`src/rtl/button_conditioner.sv`:
```
// Per-channel button conditioning: polarity normalisation, 2-flop synchroniser,
// counting debouncer, press/release pulses and a sticky request latch.
module button_conditioner #(
  parameter int N_BUTTONS       = 4,
  parameter int DEBOUNCE_CYCLES = 16,
  parameter bit ACTIVE_LOW      = 1'b1
) (
  input  logic                 clk,
  input  logic                 rst_n,
  input  logic [N_BUTTONS-1:0] btn_raw,
  input  logic [N_BUTTONS-1:0] clear,
  output logic [N_BUTTONS-1:0] btn_level,
  output logic [N_BUTTONS-1:0] btn_press,
  output logic [N_BUTTONS-1:0] btn_release,
  output logic [N_BUTTONS-1:0] req_latched
);

  localparam int              CW       = $clog2(DEBOUNCE_CYCLES + 1);
  localparam logic [CW-1:0]   CNT_LAST = CW'(DEBOUNCE_CYCLES - 1);
  localparam logic [CW-1:0]   CNT_ONE  = CW'(1);

  generate
    if (DEBOUNCE_CYCLES < 2) begin : g_bad_debounce
      $error("button_conditioner: DEBOUNCE_CYCLES must be >= 2");
    end
  endgenerate

  // After normalisation 1 = pushed, so the released/reset value is 0 everywhere.
  logic [N_BUTTONS-1:0] pushed;
  assign pushed = ACTIVE_LOW ? ~btn_raw : btn_raw;

  genvar gi;
  generate
    for (gi = 0; gi < N_BUTTONS; gi++) begin : g_chan
      logic          sync1_q, sync2_q;
      logic          level_q, level_d;
      logic          press_q, press_d;
      logic          release_q, release_d;
      logic          req_q, req_d;
      logic [CW-1:0] cnt_q, cnt_d;
      logic          accept;

      always_comb begin
        cnt_d  = '0;
        accept = 1'b0;
        if (sync2_q != level_q) begin
          if (cnt_q == CNT_LAST) begin
            accept = 1'b1;
          end else begin
            cnt_d = cnt_q + CNT_ONE;
          end
        end
        level_d   = level_q ^ accept;
        press_d   = accept & ~level_q;
        release_d = accept & level_q;
        // An accepted press wins over a coincident clear.
        req_d     = press_d ? 1'b1 : (clear[gi] ? 1'b0 : req_q);
      end

      always_ff @(posedge clk or negedge rst_n) begin
        if (!rst_n) begin
          sync1_q   <= 1'b0;
          sync2_q   <= 1'b0;
          level_q   <= 1'b0;
          press_q   <= 1'b0;
          release_q <= 1'b0;
          req_q     <= 1'b0;
          cnt_q     <= '0;
        end else begin
          sync1_q   <= pushed[gi];
          sync2_q   <= sync1_q;
          level_q   <= level_d;
          press_q   <= press_d;
          release_q <= release_d;
          req_q     <= req_d;
          cnt_q     <= cnt_d;
        end
      end

      assign btn_level[gi]   = level_q;
      assign btn_press[gi]   = press_q;
      assign btn_release[gi] = release_q;
      assign req_latched[gi] = req_q;
    end
  endgenerate

endmodule
```
`config.mk`:
```
export PLATFORM = asap7
export DESIGN_NAME = button_conditioner
export DESIGN_NICKNAME = d
export VERILOG_FILES = /design/src/rtl/button_conditioner.sv
export SDC_FILE = /design/constraint.sdc
export NUM_CORES = 1
export LEC_CHECK = 0
export ABC_AREA = 1
export BUFFER_PORTS_ARGS = -buffer_cell BUFx4_ASAP7_75t_R
export CAP_MARGIN = 40
export CORE_UTILIZATION = 57
export CORNER = BC
export CTS_BUF_LIST = BUFx16f_ASAP7_75t_R
export DETAILED_ROUTE_END_ITERATION = 12
export PLACE_DENSITY = 0.87
export SLEW_MARGIN = 0
export SYNTH_ARGS = -nofsm -noshare
export SYNTH_HDL_FRONTEND = slang
export SYNTH_SLANG_ARGS = --single-unit
```
`constraint.sdc`:
```
# times in ps, capacitances in fF
create_clock -name clk -period 210 [get_ports clk]
set_clock_uncertainty 20 [all_clocks]
set_input_delay 21 -clock clk [delete_from_list [all_inputs] [get_ports clk]]
set_output_delay 21 -clock clk [all_outputs]
set_load 0.5 [all_outputs]
```
==> results.cfg, run 1 <==
[drt]
wl_m3_um = 211
drt_pass1_iterations = 2
vias = 1695
drc = 0
routed_wl_um = 404
routed.top_layer = M5
wl_per_cell_um = 1.22
drt_iter0_drc = 3
vias_per_cell = 5.14
ant_nets = 0
wl_m4_um = 33
m2_length_um = 142

[place]
hpwl_um = 292
io_buffers = 25
dpl-instance-area_um2 = 35.4
dp_cells = 305
place_congestion = 0.544
pre_cts_slack_ps = 44.1

[clock_tree]
holdBufCountCts = 17
clock-sinks = 44
cts_tree = built
clock-root-buffer = BUFx16f
postCtsSetupBuffers = 0
clk_latency_ps = 33
cts_max_level = 2
ctsResizeCount = 0
clk_pin_slew_worst_paths_ps = 9
cts_buffers = 5
max-clock-path-buffers = 2

[cells_and_area]
layoutNonFillerInstCount = 330
mostFrequentLayoutCells = DFFASRHQNx1 (44), TIEHIx1 (44), INVx1 (37)
syn_to_final_growth_pct = 25.5
drive_gt1_frac = 0.335
finish.instance_area_um2 = 38.4
multi_input_area_um2 = 10.3
antenna_cells = 0
nets = 287
ff_latch_area_um2 = 16.7
nFillCells = 233

[timing]
slew_headroom = 0.562
max_freq_mhz = 5800
slew_viol_final = 0
hold_viol_final = 0
period_needed_ps = 172
rsz0062_at_grt = no
setup_viol = 0
setup_ws_ps = 37.5
tns_ps = 0
period_share = 0.821
worst_slew_pin_slew_ps = 140

[floorplan]
die_x_um = 9.32
core-area_um2 = 51.2
io_pins = 26
fp.dieArea_um2 = 86.9
fp-row-count = 26
die_h_um = 9.32
initial_core_util = 0.597

[logic_synthesis]
ys_warn_count = 1
syn_area_per_cell_um2 = 0.152
synth_area_um2 = 30.6
syn_inst = 201
synth_cell_types = 18
synth-seq-cells = 44
ys_seq_area_frac = 0.546

[global_route]
grt_util_all_layers = 0.0626
overflow = 0
first_global_vias = 1643
grt_first_pass_wirelength_um = 689
grt_max_degree = 45

[min_path]
min_path_type = in2reg

[setup_path]
cp_cell_sequence = INVx4, BUFx4
cp_slowest_cell = DFFASRHQNx1
cp-start-kind = flip-flop
slowest_delay_ps = 62
critPathTopFamily = flip-flops
arrival_ps = 131
worst-setup-path-type = reg2out
required_ps = 169
cp-end-kind = output port
path_buf_inv = 2
critPathMaxFanout = 4

[flow_run]
maxCapViolCount = 0

[power]
p_total_uw = 618
p_leak_nw = 18.9
power_density_nw_per_um2 = 16100
peakVddDrop_v = 0.00582

[outcome]
status = finished, final reports clean
[power by group]
group          internal, mW  switching (mW)
Sequential            0.208         0.00953
Clock                 0.221           0.126
Combinational        0.0223          0.0305
Total                 0.452           0.166
[cell usage after synthesis]
library cell  count  area [um^2]
XOR2x2            4        0.642
INVx3             2        0.146
AND2x4            3        0.437
TIEHIx1           1       0.0437
AOI21x1           4        0.467
DFFASRHQNx1      44         16.7
OAI21x1           4        0.467
AND3x1           20         1.75
NAND2x2          12         1.75
BUFx2            16         1.17
NAND3x2           4         1.17
INVx4             4        0.350
OR2x2             4        0.350
NAND2x1          24         2.10
INVx2             6        0.350
AND2x2            5        0.437
INVx1            36         1.57
NOR2x1            8        0.700
[tightest hold or removal path, stage by stage]
cell and delay, ps:
BUFx2 10, BUFx4 16, BUFx2 12, INVx1 4
[state kept, by name, summed over array words and instances, names as in the netlist]
register	count
g_chan.release_q	4
g_chan.press_q	4
g_chan.cnt_q	20
g_chan.sync2_q	4
g_chan.level_q	4
g_chan.sync1_q	4
g_chan.req_q	4
[logic make-up (layout without fill, tap and decap cells)]
family,count (synthesis),after routing,synth area share
xor+xnor,4,4,0.0210
other cells,1,44,0.00143
flops,44,44,0.546
buf+inv,64,98,0.117
compound gates,8,8,0.0305
simple gates,80,80,0.284
[area by class of cell]
class	count	share of cell area
Inverter	48	0.0631
Tap cell	52	0.0395
Clock inverter	3	0.00456
Clock buffer	5	0.0418
Sequential cell	44	0.435
Multi-Input combinational cell	92	0.267
Tie cell	44	0.0502
Timing Repair Buffer	42	0.0988
[per-layer routing]
layer	vias up	global-route usage
M7	-	0
M1	673	-
M4	19	0.0230
M6	0	0
M2	922	0.126
M5	0	0.0274
M3	81	0.131
[path summary, 6_finish.rpt]
| kind | start | endpoint | slack [ps] | cells past startpoint |
|---|---|---|---|---|
| max | g_chan[2].level_q | btn_level[2] | 38 | 2 |
| min | btn_raw[0] | g_chan[0].sync1_q | 0.2 | 4 |
| max reg2reg | g_chan[3].level_q | g_chan[3].level_q | 42 | 4 |
| min reg2reg | g_chan[2].sync1_q | g_chan[2].sync2_q | 9 | 1 |
| max in group asynchronous | rst_n | g_chan[3].req_q | 119 | 3 |
| min in group asynchronous | rst_n | g_chan[0].level_q | 22 | 3 |
[stage by stage]
stage	hold slack, ps	util
2_1_floorplan	-15.9	-
3_3_place_gp	10.5	0.691
3_5_place_dp	10.7	0.691
4_1_cts	0.292	0.750
5_1_grt	0.141	0.750
6_report	0.244	0.750
Power figures use the tool's default switching activity.
==> run 2, diff against run 1 <==
==> constraint.sdc (replaced) <==
# times in ps, capacitances in fF
create_clock -name clk -period 170 [get_ports clk]
set_clock_uncertainty 20 [all_clocks]
set_input_delay 17 -clock clk [delete_from_list [all_inputs] [get_ports clk]]
set_output_delay 17 -clock clk [all_outputs]
set_load 0.5 [all_outputs]
==> results.cfg, run 2 (same netlist as run 1, synthesis figures left out) <==
[place]
dpl-instance-area_um2 = 35.4
pre_cts_slack_ps = 4.10
hpwl_um = 293
place_congestion = 0.521
io_buffers = 25

[flow_run]
maxCapViolCount = 0

[timing]
period_share = 0.975
tns_ps = 0
slew_headroom = 0.544
setup_viol = 0
rsz0062_at_grt = no
hold_viol_final = 0
worst_slew_pin_slew_ps = 146
period_needed_ps = 166
max_freq_mhz = 6030
setup_ws_ps = 4.23
slew_viol_final = 0

[drt]
wl_per_cell_um = 1.24
routed_wl_um = 421
vias = 1803
ant_nets = 0
vias_per_cell = 5.32
drc = 0
drt_pass1_iterations = 2
drt_iter0_drc = 36

[setup_path]
r2r_setup_slack_ps = 4
rr_endpoint = g_chan[0].level_q
cp_cell_sequence = XOR2x2, NAND2x1, OAI21x1, NAND2x2
regToRegStartpoint = g_chan[0].level_q
arrival_ps = 167
worst-setup-path-type = reg2reg
critPathMaxFanout = 6
slowest_delay_ps = 63
cp-start-kind = flip-flop
cp-end-kind = flip-flop
required_ps = 171
cp_slowest_cell = DFFASRHQNx1
reg2reg_depth = 4

[global_route]
first_global_vias = 1731
grt_first_pass_wirelength_um = 754
grt_util_all_layers = 0.0683
overflow = 0
grt_max_degree = 45

[cells_and_area]
regMostFlops = g_chan.cnt_q
antenna_cells = 0
mostFrequentLayoutCells = DFFASRHQNx1 (44), TIEHIx1 (44), INVx1 (36)
nets = 296
drive_gt1_frac = 0.359
finish.instance_area_um2 = 39.2
post-route-util = 0.767
syn_to_final_growth_pct = 28.4
largest_reg_flops = 20

[floorplan]
die_x_um = 9.32
io_pins = 26
fp-row-count = 26
core-area_um2 = 51.2
fp.dieArea_um2 = 86.9
die_h_um = 9.32
initial_core_util = 0.597

[clock_tree]
max-clock-path-buffers = 2
clk_latency_ps = 33
clock-sinks = 44
clock-root-buffer = BUFx16f
cts_tree = built
clk_pin_slew_worst_paths_ps = 13
cts_max_level = 2
cts_buffers = 5

[min_path]
hold_path_depth = 5
hp-start = btn_raw[0]
min_path_type = in2reg
whs_endpoint = g_chan[0].sync1_q

[power]
peakVddDrop_v = 0.00640
p_leak_nw = 19.9
power_density_nw_per_um2 = 20000

[outcome]
status = finished, final reports clean
-- run 2: critical path: cells and delay by family, from the launching register on --
family,cells,cell delay (ps)
XOR/XNOR,1,38
AND/OR/NAND/NOR,2,21
flip-flops,1,63
AO/OA/AOI/OAI,1,11
-- run 2: layout make-up --
cell class / count / area (um^2)
Fill cell: 219 / 11.9
Sequential cell: 44 / 16.7
Tap cell: 52 / 1.52
Timing Repair Buffer: 51 / 4.58
Clock buffer: 5 / 1.60
Multi-Input combinational cell: 92 / 10.3
Clock inverter: 3 / 0.262
Tie cell: 44 / 1.92
Inverter: 48 / 2.42
-- run 2: repair_timing --
item / CTS / global route
setup buffers: 0 / 3
resized for setup: 0 / 1
hold buffers: 22 / 0
endpoints found under the setup margin: 0 / 6
hold endpoints to repair: 52 / 0
-- run 2: where the power goes --
part	internal (mW)	switching [mW]	leakage, nW
Clock	0.279	0.169	1.83
Combinational	0.0296	0.0390	13.5
Sequential	0.257	0.0114	4.63
-- run 2: metrics by stage --
step	power (mW)	instances	hold WS (ps)
after floorplan	0.312	244	-19.9
after global placement	0.329	306	6.58
after detailed placement	0.330	306	6.69
after CTS	0.787	336	6.35
after global routing	0.804	339	6.82
final	0.785	339	5.45
-- run 2: how the worst max path moves through the flow --
stage | cells past startpoint | slack (ps) | startpoint | end
floorplan | 4 | 9 | g_chan[2].level_q | g_chan[2].level_q
global placement | 4 | 6 | g_chan[2].level_q | g_chan[2].level_q
detailed placement | 4 | 4 | g_chan[2].level_q | g_chan[2].level_q
CTS | 2 | 0.8 | g_chan[2].level_q | btn_level[2]
global route | 4 | 1 | g_chan[0].level_q | g_chan[0].level_q
finish | 4 | 4 | g_chan[0].level_q | g_chan[0].level_q
-- run 2: per-layer routing --
| metal | vias up | global-route usage | wire length, um |
|---|---|---|---|
| M7 | - | 0 | 0 |
| M6 | 0 | 0 | 0 |
| M5 | 0 | 0.0313 | 19 |
| M4 | 22 | 0.0239 | 37 |
| M3 | 101 | 0.140 | 226 |
| M2 | 989 | 0.140 | 138 |
| M1 | 691 | - | - |
==> run 3, diff against run 2 <==
--- a/config.mk
+++ b/config.mk
@@ -12,6 +12,7 @@
 export CORNER = BC
 export CTS_BUF_LIST = BUFx16f_ASAP7_75t_R
 export DETAILED_ROUTE_END_ITERATION = 12
+export HOLD_SLACK_MARGIN = 2.0
 export PLACE_DENSITY = 0.87
 export SLEW_MARGIN = 0
 export SYNTH_ARGS = -nofsm -noshare
==> constraint.sdc (replaced) <==
# times in ps, capacitances in fF
create_clock -name clk -period 170 [get_ports clk]
set_clock_uncertainty 20 [all_clocks]
set_input_delay 8.5 -clock clk [delete_from_list [all_inputs] [get_ports clk]]
set_output_delay 8.5 -clock clk [all_outputs]
set_load 0.5 [all_outputs]
==> results.cfg, run 3 (same netlist as run 1, synthesis figures left out) <==
[global_route]
grt_util_all_layers = 0.0708
grt_max_degree = 45
overflow = 0
first_global_vias = 1760
grt_first_pass_wirelength_um = 778

[clock_tree]
clk_latency_ps = 33
max-clock-path-buffers = 2
clock-root-buffer = BUFx16f
cts_buffers = 5
clock-sinks = 44
ctsResizeCount = 0
cts_tree = built
cts_max_level = 2
clk_pin_slew_worst_paths_ps = 11

[cells_and_area]
nets = 303
drive_gt1_frac = 0.374
regMostFlops = g_chan.cnt_q
nFillCells = 208
syn_to_final_growth_pct = 29.9
antenna_cells = 0
largest_reg_flops = 20
layoutNonFillerInstCount = 346
mostFrequentLayoutCells = DFFASRHQNx1 (44), TIEHIx1 (44), INVx1 (36)

[setup_path]
arrival_ps = 167
cp-end-kind = flip-flop
critPathMaxFanout = 6
cp-start-kind = flip-flop
worst-setup-path-type = reg2reg
required_ps = 170

[place]
hpwl_um = 293
pre_cts_slack_ps = 4.10
dp_cells = 306
io_buffers = 25
place_congestion = 0.521

[power]
power_density_nw_per_um2 = 19800
peakVddDrop_v = 0.00666
p_int_uw = 567
switching_power_uw = 220
p_total_uw = 788
seqPwrFrac = 0.341
p_sw_frac = 0.280
clkPwrFrac = 0.569
p_leak_nw = 20.4
comb_power_share = 0.090

[timing]
period_needed_ps = 166
tns_ps = 0
slew_viol_final = 0
max_freq_mhz = 6010
rsz0062_at_grt = no
setup_viol = 0
worst_slew_pin_slew_ps = 141
slew_headroom = 0.560
hold_viol_final = 0
setup_ws_ps = 3.51
period_share = 0.979

[drt]
drc = 0
m2_length_um = 151
wl_m3_um = 239
wl_m4_um = 35
wl_per_cell_um = 1.29
vias = 1859
routed_wl_um = 445
drt_iter0_drc = 13
routed.top_layer = M5
drt_pass1_iterations = 2
vias_per_cell = 5.37
ant_nets = 0

[flow_run]
maxCapViolCount = 0

[floorplan]
fp.dieArea_um2 = 86.9
fp-row-count = 26
die_h_um = 9.32
die_x_um = 9.32
initial_core_util = 0.597
io_pins = 26
core-area_um2 = 51.2

[min_path]
min_path_type = in2reg

[outcome]
status = finished, final reports clean
-- run 3: worst max-delay path: stages (launching register included) --
cell,delay (ps)
DFFASRHQNx1,63
XOR2x2,38
NAND2x1,11
OAI21x1,11
NAND2x2,10
-- run 3: per-layer routing --
| layer | vias up | track usage |
|---|---|---|
| M6 | 0 | 0 |
| M1 | 705 | - |
| M2 | 1033 | 0.142 |
| M5 | 0 | 0.0308 |
| M3 | 99 | 0.149 |
| M4 | 22 | 0.0263 |
| M7 | - | 0 |
-- run 3: area by class of cell --
class,instances,area (um^2),share of cell area
timing repair buffer,58,5.06,0.127
clock buffer,5,1.60,0.0404
tie,44,1.92,0.0484
inverter,48,2.42,0.0609
sequential,44,16.7,0.420
tap,52,1.52,0.0382
clock inverter,3,0.262,0.00661
multi-input combinational,92,10.3,0.258
-- run 3: timing repair --
action / in CTS / in global routing
hold buffers: 30 / 0
setup buffers: 0 / 2
setup endpoints to repair: 0 / 3
hold endpoints to repair: 52 / 0
-- run 3: final timing paths --
check | startpoint | to | slack, ps | depth (start not counted)
worst max register to register | g_chan[0].level_q | g_chan[0].level_q | 4 | 4
worst min-delay path | btn_raw[0] | g_chan[0].sync1_q | 10 | 6
worst min register to register | g_chan[1].sync1_q | g_chan[1].sync2_q | 10 | 1
min in group asynchronous | rst_n | g_chan[1].release_q | 12 | 3
max in group asynchronous | rst_n | g_chan[3].req_q | 92 | 3
worst max-delay path | g_chan[0].level_q | g_chan[0].level_q | 4 | 4
-- run 3: stage by stage --
stage	utilization	instance area (um^2)	hold WS, ps
2_1_floorplan	-	32.5	-28.4
3_3_place_gp	0.693	35.4	-1.92
3_5_place_dp	0.693	35.4	-1.81
4_1_cts	0.772	39.5	9.12
5_1_grt	0.776	39.7	10.3
6_report	0.776	39.7	9.51
-- run 3: power by group through the flow --
| stage | Combinational [mW] | Sequential [mW] | Clock [mW] |
|---|---|---|---|
| after floorplan | 0.0396 | 0.272 | 0 |
| after global placement | 0.0558 | 0.273 | 0 |
| after detailed placement | 0.0568 | 0.273 | 0 |
| after CTS | 0.0698 | 0.269 | 0.450 |
| after global routing | 0.0750 | 0.269 | 0.462 |
| final | 0.0710 | 0.269 | 0.448 |
